--- config.mk ---
export PLATFORM = asap7
export DESIGN_NAME = gray_counter_decoder
export DESIGN_NICKNAME = d
export VERILOG_FILES = /design/src/rtl/gray_counter_decoder.sv
export SDC_FILE = /design/constraint.sdc
export NUM_CORES = 1
export LEC_CHECK = 0
export CAP_MARGIN = 5
export CORE_UTILIZATION = 61
export CORNER = WC
export CTS_CLUSTER_SIZE = 10
export DETAILED_ROUTE_END_ITERATION = 16
export DONT_BUFFER_PORTS = 1
export HOLD_SLACK_MARGIN = 6.0
export PLACE_DENSITY = 0.8
export SYNTH_ARGS = -nofsm -noshare
export SYNTH_HDL_FRONTEND = slang
export SYNTH_SLANG_ARGS = --single-unit
--- constraint.sdc ---
# times in ps, capacitances in fF
create_clock -name clk_i -period 593 [get_ports clk_i]
set_input_delay 29.65 -clock clk_i [delete_from_list [all_inputs] [get_ports clk_i]]
set_output_delay 29.65 -clock clk_i [all_outputs]
set_load 3 [all_outputs]
--- src/rtl/gray_counter_decoder.sv ---
// ---------------------------------------------------------------------------
// gray_counter_decoder
//
// Purpose:
//   Receive-side monitor for a gray-coded up-counter in the same clock
//   domain. Each valid sample is converted to binary and compared with the
//   last accepted value. A +1 step is counted into a wider binary total.
//   Any other change raises a sticky error and resynchronises tracking.
//
// Ports:
//   clk_i     in   1          clock; all state updates on the rising edge
//   reset_i   in   1          synchronous active-high reset
//   valid_i   in   1          gray_i holds a sample to consume this cycle
//   gray_i    in   WIDTH      gray-coded count sample
//   clear_i   in   1          clears total_o/error_o and re-arms tracking
//   bin_o     out  WIDTH      binary value of the last accepted sample
//   step_o    out  1          one-cycle pulse: last sample was a legal +1 step
//   wrap_o    out  1          one-cycle pulse: that step went all-ones -> 0
//   total_o   out  ACC_WIDTH  legal steps since reset/clear, modulo 2^ACC_WIDTH
//   error_o   out  1          sticky: an illegal transition has been seen
//   locked_o  out  1          high while tracking (TRACK state)
// ---------------------------------------------------------------------------
module gray_counter_decoder #(
   parameter int WIDTH     = 3,
   parameter int ACC_WIDTH = 8
) (
   input  logic                 clk_i,
   input  logic                 reset_i,
   input  logic                 valid_i,
   input  logic [WIDTH-1:0]     gray_i,
   input  logic                 clear_i,
   output logic [WIDTH-1:0]     bin_o,
   output logic                 step_o,
   output logic                 wrap_o,
   output logic [ACC_WIDTH-1:0] total_o,
   output logic                 error_o,
   output logic                 locked_o
);

   typedef enum logic {
      IDLE  = 1'b0,
      TRACK = 1'b1
   } state_t;

   state_t               state_q, state_d;
   logic [WIDTH-1:0]     bin_q, bin_d;
   logic                 step_q, step_d;
   logic                 wrap_q, wrap_d;
   logic [ACC_WIDTH-1:0] total_q, total_d;
   logic                 error_q, error_d;

   logic [WIDTH-1:0]     sample_bin;
   logic [WIDTH-1:0]     delta;

   // Gray to binary: each binary bit is the XOR of all gray bits at or above it.
   always_comb begin
      sample_bin[WIDTH-1] = gray_i[WIDTH-1];
      for (int i = WIDTH - 2; i >= 0; i--) begin
         sample_bin[i] = sample_bin[i+1] ^ gray_i[i];
      end
   end

   // Modulo-2^WIDTH distance from the last accepted value; the subtraction
   // wraps naturally at WIDTH bits, so 0 -> all-ones reads as a backward step.
   assign delta = sample_bin - bin_q;

   always_comb begin
      // NOTE: every variable gets its hold/idle value first, so no path through
      // the branches below can leave one unassigned and infer a latch.
      state_d = state_q;
      bin_d   = bin_q;
      step_d  = 1'b0;
      wrap_d  = 1'b0;
      total_d = total_q;
      error_d = error_q;

      if (clear_i) begin
         // Clear restarts tracking; a sample in the same cycle is a first sample.
         total_d = '0;
         error_d = 1'b0;
         if (valid_i) begin
            bin_d   = sample_bin;
            state_d = TRACK;
         end else begin
            state_d = IDLE;
         end
      end else begin
         unique case (state_q)
            IDLE: begin
               if (valid_i) begin
                  bin_d   = sample_bin;
                  state_d = TRACK;
               end
            end
            TRACK: begin
               if (valid_i) begin
                  if (delta == WIDTH'(1)) begin
                     step_d  = 1'b1;
                     wrap_d  = (bin_q == '1);
                     total_d = total_q + ACC_WIDTH'(1);
                     bin_d   = sample_bin;
                  end else if (delta != '0) begin
                     // Illegal jump: flag it and resync to the new value.
                     error_d = 1'b1;
                     bin_d   = sample_bin;
                  end
               end
            end
            default: state_d = IDLE;
         endcase
      end
   end

   always_ff @(posedge clk_i) begin
      // NOTE: state registers use non-blocking assignments so every register
      // samples the pre-edge values, independent of statement order.
      if (reset_i) begin
         state_q <= IDLE;
         bin_q   <= '0;
         step_q  <= 1'b0;
         wrap_q  <= 1'b0;
         total_q <= '0;
         error_q <= 1'b0;
      end else begin
         state_q <= state_d;
         bin_q   <= bin_d;
         step_q  <= step_d;
         wrap_q  <= wrap_d;
         total_q <= total_d;
         error_q <= error_d;
      end
   end

   assign bin_o    = bin_q;
   assign step_o   = step_q;
   assign wrap_o   = wrap_q;
   assign total_o  = total_q;
   assign error_o  = error_q;
   assign locked_o = (state_q == TRACK);

endmodule

== Word-level counts from Yosys, hierarchy flattened ==
Index checks and enable logic that the tools add are counted.

* $add $sub $neg: 2
* Equal/unequal tests: 4
* Multiplexer cells: 10
* Bitwise logic cells: 5
* Reductions and logical operators: 7

{| class="wikitable"
|+ Operators by type and width
! cell !! count
|-
| $mux W3 || 5
|-
| $add A8 B1 Y8 const B || 1
|-
| $pmux W3 S2 || 1
|-
| $reduce_or A5 Y1 || 1
|-
| $mux W1 || 4
|-
| $ne A4 B2 Y1 const B || 1
|-
| $reduce_and A4 Y1 || 1
|-
| $reduce_or A4 Y1 || 1
|-
| $eq A3 B1 Y1 const B || 1
|-
| $eq A3 B3 Y1 const B || 1
|-
| $ne A3 B3 Y1 const B || 1
|-
| $not A1 Y1 || 3
|-
| $reduce_and A3 Y1 || 1
|-
| $reduce_bool A3 Y1 || 1
|-
| $sub A3 B3 Y3 || 1
|-
| $reduce_and A2 Y1 || 1
|-
| $reduce_or A2 Y1 || 1
|-
| $xor A1 B1 Y1 || 2
|}

* Register bits after elaboration: 15
* Input port bits: 7
* Output and inout bits: 15

== Logic depth before layout (Yosys ltp) ==
Gate-level depths: netlist (run 1).

* Depth in word-level cells: 9
* Mapped depth: 11

== Least setup slack after synthesis (run 1) ==
OpenSTA, ideal clock, no wires.

* Path type: input to register
* Start point: in gray_i[2]
* End point: reg wrap_q (netlist: wrap_o)
* Arrival: 543.9 ps
* Data required time: 564.6 ps
* Path slack: 20.7 ps
* Cell stages on the path: 11
* Path buffers: 2
* Cell sequence: BUFx6f > XNOR2x1 > XNOR2x2 > OR2x2 > FAx1 > XNOR2x2 > XOR2x2 > OR4x1 > BUFx6f > OR5x1 > INVx2

* Cells in the longest elaborated chain, start to end: 6

{| class="wikitable"
|+ Ends and longest elaborated chain
! element !! RTL line !! source
|-
| from (decl) || 30 || <nowiki>input logic [WIDTH-1:0] gray_i,</nowiki>
|-
| $xor A1 B1 Y1 (2 in series) || 59 || <nowiki>sample_bin[i] = sample_bin[i+1] ^ gray_i[i];</nowiki>
|-
| $sub A3 B3 Y3 * || 65 || <nowiki>assign delta = sample_bin - bin_q;</nowiki>
|-
| $eq A3 B1 Y1 * || 97 || <nowiki>if (delta == WIDTH'(1)) begin</nowiki>
|-
| $not A1 Y1 (no source line) * || -- ||
|-
| $reduce_or A5 Y1 (no source line) * || -- ||
|-
| to (signal assigned) || 128 || <nowiki>wrap_q <= wrap_d;</nowiki>
|-
| to (decl) || 48 || <nowiki>logic wrap_q, wrap_d;</nowiki>
|}

Every way passes the cells marked *; elsewhere a longest branch is shown, timed or not.
A chain may end at the register's enable or synchronous reset.

== Worst setup path in the final report (run 1) ==
* Start point: reg bin_q[1] (netlist: bin_o[1])
* End point: reg wrap_q (netlist: wrap_o)

* Cells in the longest elaborated chain, start to end: 4

{| class="wikitable"
|+ Ends and longest elaborated chain
! element !! RTL line !! source
|-
| from (decl) || 46 || <nowiki>logic [WIDTH-1:0] bin_q, bin_d;</nowiki>
|-
| from (signal assigned) || 126 || <nowiki>bin_q <= bin_d;</nowiki>
|-
| $sub A3 B3 Y3 || 65 ||
|-
| $eq A3 B1 Y1 || 97 ||
|-
| $not A1 Y1 (no source line) || -- ||
|-
| $reduce_or A5 Y1 (no source line) || -- ||
|}

Parallel ways exist; a longest one is shown, timed or not.

==> results of run 1 <==
-- per-stage QoR --
step                 util  hold WS (ps)  std cells  cell area (sq um)
global route        0.727          8.97        143               14.2
finish              0.727          12.7        143               14.2
floorplan               -          44.5        101               12.7
CTS                 0.727          9.23        143               14.2
detailed placement  0.686          46.3        132               13.4
global placement    0.686          47.2        132               13.4
-- Yosys cell counts (all sizes together) --
| cell | number |
|---|---|
| DFFHQN | 15 |
| FA | 1 |
| OA211 | 3 |
| OR2 | 5 |
| NOR3 | 2 |
| NAND2 | 1 |
| AND3 | 4 |
| AO21 | 4 |
| OR4 | 2 |
| XNOR2 | 10 |
| AND5 | 1 |
| INV | 20 |
| OAI21 | 5 |
| AND2 | 6 |
| OR3 | 5 |
| NOR2 | 6 |
| XOR2 | 2 |
| BUF | 3 |
| OA21 | 2 |
| AOI21 | 1 |
| OR5 | 3 |
-- tightest hold or removal path: cells and delay by family --
family | cells | cell delay (ps)
AO/OA/AOI/OAI | 1 | 14
AND/OR/NAND/NOR | 1 | 34
buffers and inverters | 1 | 22
-- per-layer routing --
metal  up-vias  GRT usage
M6           0          0
M5           0     0.0284
M2         439      0.123
M4          17     0.0406
M3          56      0.121
M7           -          0
M1         341          -
-- power groups by stage --
stage	Clock [mW]	Combinational (mW)	Sequential, mW
final	0.0125	0.0119	0.0248
after global routing	0.0135	0.0125	0.0248
after CTS	0.0128	0.0119	0.0248
after detailed placement	0	0.0110	0.0258
after global placement	0	0.0109	0.0258
after floorplan	0	0.0104	0.0258
-- cell families (layout without fill, tap and decap cells) --
kind of cell,after synthesis,count (layout)
flops,15,15
xor+xnor,12,12
simple gates,35,35
fa+ha+maj,1,1
compound gates,15,15
buf+inv,23,33
-- flip-flops by register name (all words and copies together) (netlist names) --
register  count
bin_o         3
error_o       1
locked_o      1
step_o        1
total_o       8
wrap_o        1
-- final timing paths --
| kind | from | endpoint | slack (ps) | depth (start not counted) |
|---|---|---|---|---|
| min | clear_i | error_o | 13 | 3 |
| max reg2reg | bin_o[1] | wrap_o | 80 | 6 |
| max | bin_o[1] | wrap_o | 80 | 6 |
| min reg2reg | error_o | error_o | 77 | 1 |
-- area by class of cell --
class | instances | area [sq um]
well taps | 32 | 0.933
fillers | 97 | 5.35
inverters | 20 | 0.889
flip-flops and latches | 15 | 4.37
clock buffers | 4 | 0.292
multi-input cells | 63 | 7.10
repair buffers | 9 | 0.656
-- timing repair --
item / CTS / global route
setup buffers: 0 / 0
hold buffers: 7 / 0
hold endpoints to repair: 13 / 0
==> impl_metrics.json, run 1 <==
{
  "synthSimpleGateAreaFrac": 0.263,
  "synth_compound_area_frac": 0.126,
  "tightest_slew_ps": 141,
  "p_comb_frac": 0.242,
  "dr.max_layer_used": "M5",
  "final_layout_size_suffix_gt1_frac": 0.369,
  "drtIter0Drc": 10,
  "crit_type": "reg2reg",
  "ys_types": 24,
  "syn_inst": 101,
  "synth_area_sq_um": 12.7,
  "grt_pass1_vias": 823,
  "final_common_cell": "INVx1",
  "clock_latency_ps": 63,
  "cp.arrival_ps": 561,
  "ys_top_cells_by_area": "DFFHQNx1 (34%), XNOR2x2 (11%), INVx1 (6.5%)",
  "finalPower_mw": 0.0492,
  "yosys_warnings": 1,
  "mappedNetlistNets": 109,
  "switching_power_mw": 0.0136,
  "routedLengthm2_microns": 74,
  "clk_pin_slew_ps": 39,
  "h-tree-depth": 1,
  "wl_m4_microns": 24,
  "initial_core_util": 0.650,
  "die-area_sq_um": 43.1,
  "nets": 120,
  "maxSlewViolCount": 0,
  "irDropWorstVdd_v": 0.00145,
  "seq_power_share": 0.503,
  "cts-resized-gates": 0,
  "ys_seq_area_frac": 0.344,
  "coreArea_sq_um": 19.6,
  "rows": 16,
  "crit_required_ps": 641,
  "finalClockSkew_ps": 5.32,
  "dpl_worst_slack_ps": 22.9,
  "path_delay_family": "simple AND/OR/NAND/NOR gates",
  "grt_setup_unrepaired": "no",
  "tns_ps": 0,
  "wl_per_cell_microns": 1.41,
  "final_cell_mix": "INVx1 (19), DFFHQNx1 (15), BUFx2 (13)",
  "drc": 0,
  "vias": 853,
  "tritoncts.num_buffers": 3,
  "worst_slack_ps": 79.9,
  "p_clk_frac": 0.254,
  "ant_nets": 0,
  "cts_sinks": 15,
  "die_h_microns": 6.57,
  "min_period_ps": 513,
  "dp_hpwl_microns": 161,
  "crit_chain": "FAx1, XNOR2x2, XOR2x2, OR4x1, OR5x1, INVx2",
  "setup_viol": 0,
  "hp-class": "in2reg",
  "critPathMaxStageDelay_ps": 117,
  "p_per_area_mw_per_mm2": 3460,
  "antenna_cells": 0,
  "p_int_mw": 0.0355,
  "slew_headroom": 0.558,
  "dieWidth_microns": 6.57,
  "p_leak_nw": 166,
  "synth_comb_area_leader": "simple AND/OR/NAND/NOR gates",
  "yosys_register_bits": 15,
  "grt_max_degree": 12,
  "io_pins": 22,
  "hold_viol": 0,
  "layout_worst_path_cycle_share": 0.865,
  "first_pass_iters": 2,
  "via_per_inst": 5.97,
  "cts_max_path_buffers": 2,
  "gp_routability_congestion": 0.506,
  "start_kind": "flop",
  "worstSetupEndpointType": "flop",
  "cp_max_fo": 11,
  "grt_usage": 0.0636,
  "status": "finished, final reports clean",
  "synth_xor_xnor_area_share": 0.152,
  "grt_overflow": 0,
  "maxCapViolCount": 0,
  "max_freq_mhz": 1950,
  "yosys.area.top_type": "DFFHQNx1",
  "routed_wl_microns": 202,
  "portBuffers": 0,
  "synthAdderAreaFrac": 0.0160,
  "cts-root-buf": "BUFx2",
  "syn_area_per_cell_sq_um": 0.126,
  "cts_tree": "built",
  "crit_path_top_delay_cell": "DFFHQNx1",
  "wl_m3_microns": 92,
  "switching_share": 0.275,
  "areaGrowthSynthToFinish_pct": 11.9,
  "cp_num_buf_inv": 1,
  "grt_pass1_wl_microns": 340,
  "yosysTopAreaCellShare": 0.344
}
(Power assumes the default switching activity.)
==> run 2, diff against run 1 <==
--- a/config.mk
+++ b/config.mk
@@ -5,14 +5,17 @@
 export SDC_FILE = /design/constraint.sdc
 export NUM_CORES = 1
 export LEC_CHECK = 0
+export ABC_AREA = 1
 export CAP_MARGIN = 5
-export CORE_UTILIZATION = 61
+export CORE_ASPECT_RATIO = 0.6
+export CORE_MARGIN = 2
+export CORE_UTILIZATION = 62
 export CORNER = WC
 export CTS_CLUSTER_SIZE = 10
 export DETAILED_ROUTE_END_ITERATION = 16
 export DONT_BUFFER_PORTS = 1
 export HOLD_SLACK_MARGIN = 6.0
-export PLACE_DENSITY = 0.8
+export PLACE_DENSITY = 0.81
 export SYNTH_ARGS = -nofsm -noshare
 export SYNTH_HDL_FRONTEND = slang
 export SYNTH_SLANG_ARGS = --single-unit
==> run 2 against run 1 <==
Compared with the run above: largest cell class unchanged; area after synthesis up 36%; core utilization shrank 1.4 points; non-clock buffer count increased by 1; die area grew 100%; synthesized cell count rose by 31%; critical endpoint is now total_o[0]; first-iteration DRC count up 80%; power is 3.9% higher.
==> impl_metrics.json, run 2 <==
{
  "status": "finished, final reports clean",
  "routed_wl_microns": 282,
  "cts-root-buf": "BUFx2",
  "synth_compound_area_frac": 0.175,
  "via_per_inst": 6.32,
  "grt_overflow": 0,
  "gp_routability_congestion": 0.515,
  "yosys.area.top_type": "DFFHQNx1",
  "synthAdderAreaFrac": 0.0118,
  "ys_seq_area_frac": 0.252,
  "setup_viol": 0,
  "tightest_slew_ps": 122,
  "regToRegSetupSlack_ps": 66,
  "first_pass_iters": 4,
  "dp_hpwl_microns": 243,
  "grt_max_degree": 11,
  "cts-resized-gates": 0,
  "rows": 14,
  "coreArea_sq_um": 25.5,
  "ys_async_sr_fraction": 0,
  "fillCellCount": 137,
  "multi_input_area_sq_um": 10.9,
  "cp_max_fo": 10,
  "ys_top_cells_by_area": "DFFHQNx1 (25%), AOI21x1 (12%), NAND3x1 (11%)",
  "vias": 1068,
  "synth_xor_xnor_area_share": 0.102,
  "mappedNetlistNets": 140,
  "finalPower_mw": 0.0511,
  "grt_pass1_vias": 939,
  "cts_setup_buffers": 0,
  "drc": 0,
  "hold_viol": 0,
  "instances_no_fill": 169,
  "final_util": 0.713,
  "die-area_sq_um": 87.7,
  "grt_setup_unrepaired": "no",
  "yosysMostFrequentCell": "AOI21x1",
  "cp.arrival_ps": 572,
  "p_leak_nw": 193,
  "clock_latency_ps": 64,
  "synthSimpleGateAreaFrac": 0.341,
  "nets": 150,
  "fin_hold_ws_ps": 10.0,
  "dp.cells": 156,
  "cts_max_path_buffers": 2,
  "cts_sinks": 15,
  "h-tree-depth": 1,
  "io_pins": 22,
  "cts_tree": "built",
  "maxSlewViolCount": 0,
  "syn_area_per_cell_sq_um": 0.131,
  "synth_flop_cell": "DFFHQNx1",
  "yosys_register_bits": 15,
  "ys_types": 20,
  "seqCellArea_sq_um": 4.37,
  "initial_core_util": 0.680,
  "finalClockSkew_ps": 4.93,
  "worstSetupEndpointType": "flop",
  "synth_comb_area_leader": "simple AND/OR/NAND/NOR gates",
  "final_common_cell": "AOI21x1",
  "start_kind": "flop",
  "min_period_ps": 527,
  "synth_area_sq_um": 17.4,
  "wl_m4_microns": 45,
  "crit_type": "reg2reg",
  "largest_register_ffs": 8,
  "die_h_microns": 8.10,
  "layout_worst_path_cycle_share": 0.889,
  "slew_headroom": 0.620,
  "final_cell_mix": "AOI21x1 (18), NAND2x1 (17), INVx1 (16)",
  "ant_nets": 0,
  "dieWidth_microns": 10.8,
  "grt_pass1_wl_microns": 462,
  "crit_required_ps": 637,
  "drtIter0Drc": 18,
  "syn_inst": 132,
  "hp-class": "in2reg",
  "tns_ps": 0,
  "antenna_cells": 0,
  "tritoncts.num_buffers": 3,
  "yosys_warnings": 1,
  "irDropWorstVdd_v": 0.000697,
  "wl_m3_microns": 108,
  "yosys-top-cells-count": "AOI21x1 (18), NAND2x1 (17), INVx1 (16)",
  "final_layout_size_suffix_gt1_frac": 0.305,
  "routedLengthm2_microns": 122,
  "portBuffers": 0,
  "areaGrowthSynthToFinish_pct": 4.79,
  "yosysTopAreaCellShare": 0.252,
  "maxCapViolCount": 0,
  "hold_buffers": 8,
  "wl_per_cell_microns": 1.67,
  "max_freq_mhz": 1900,
  "p_per_area_mw_per_mm2": 2810,
  "clk_pin_slew_ps": 42,
  "grt_usage": 0.0422
}
[run 2: cell types whose count changed after synthesis, moves of 4 or more]
| cell | before | now |
|---|---|---|
| OR2x2 | 5 | 0 |
| NAND2x1 | 1 | 17 |
| XNOR2x2 | 9 | 0 |
| AOI21x1 | 1 | 18 |
| AO21x1 | 4 | 0 |
| NAND3x1 | 0 | 12 |
| OR3x1 | 5 | 0 |
| XOR2x2 | 2 | 11 |
| INVx2 | 1 | 6 |
[run 2: worst paths after layout]
| check | to | start | depth (start not counted) |
|---|---|---|---|
| min | locked_o | reset_i | 3 |
| max reg2reg | total_o[0] | bin_o[0] | 10 |
| min reg2reg | error_o | error_o | 1 |
| max | total_o[0] | bin_o[0] | 10 |
[run 2: logic make-up after synthesis]
logic type | Yosys count
and+or+nand+nor | 52
xor gates and xnor gates | 11
buffers and inverters | 27
DFF | 15
adders and majority gates | 1
AOI/OAI and AO/OA | 26
[run 2: power by group]
part | internal (mW) | switching (mW)
Combinational | 0.00520 | 0.00837
Sequential | 0.0240 | 0.000624
Clock | 0.00533 | 0.00742
Total | 0.0345 | 0.0164
[run 2: through the flow]
step                worst slack (ps)  instance area [sq um]
floorplan                       52.9                   17.4
global placement                81.9                   17.2
detailed placement              69.5                   17.2
CTS                             65.1                   18.1
global route                    43.8                   18.2
finish                          65.6                   18.2
[run 2: area by class of cell]
cell class / instances / area share
inverters: 22 / 0.0577
flip-flops and latches: 15 / 0.241
well taps: 28 / 0.0449
clock buffers: 4 / 0.0160
repair buffers: 10 / 0.0401
multi-input cells: 90 / 0.601
[run 2: critical path, stage by stage, from the launching register on]
cell and delay [ps]:
DFFHQNx1 108, INVx2 25, OAI21x1 31, FAx1 42, XOR2x2 50, XOR2x2 55, AND2x2 37, AND2x4 47
NAND2x2 45, AND2x2 48, NOR2x1 16
[run 2: metal layers]
metal,up-vias,part of all wire,global-route usage
M1,428,-,-
M2,561,0.43,0.108
M3,67,0.38,0.0640
M4,12,0.16,0.0302
M5,0,0.021,0.00703
M6,0,0,0
M7,-,0,0
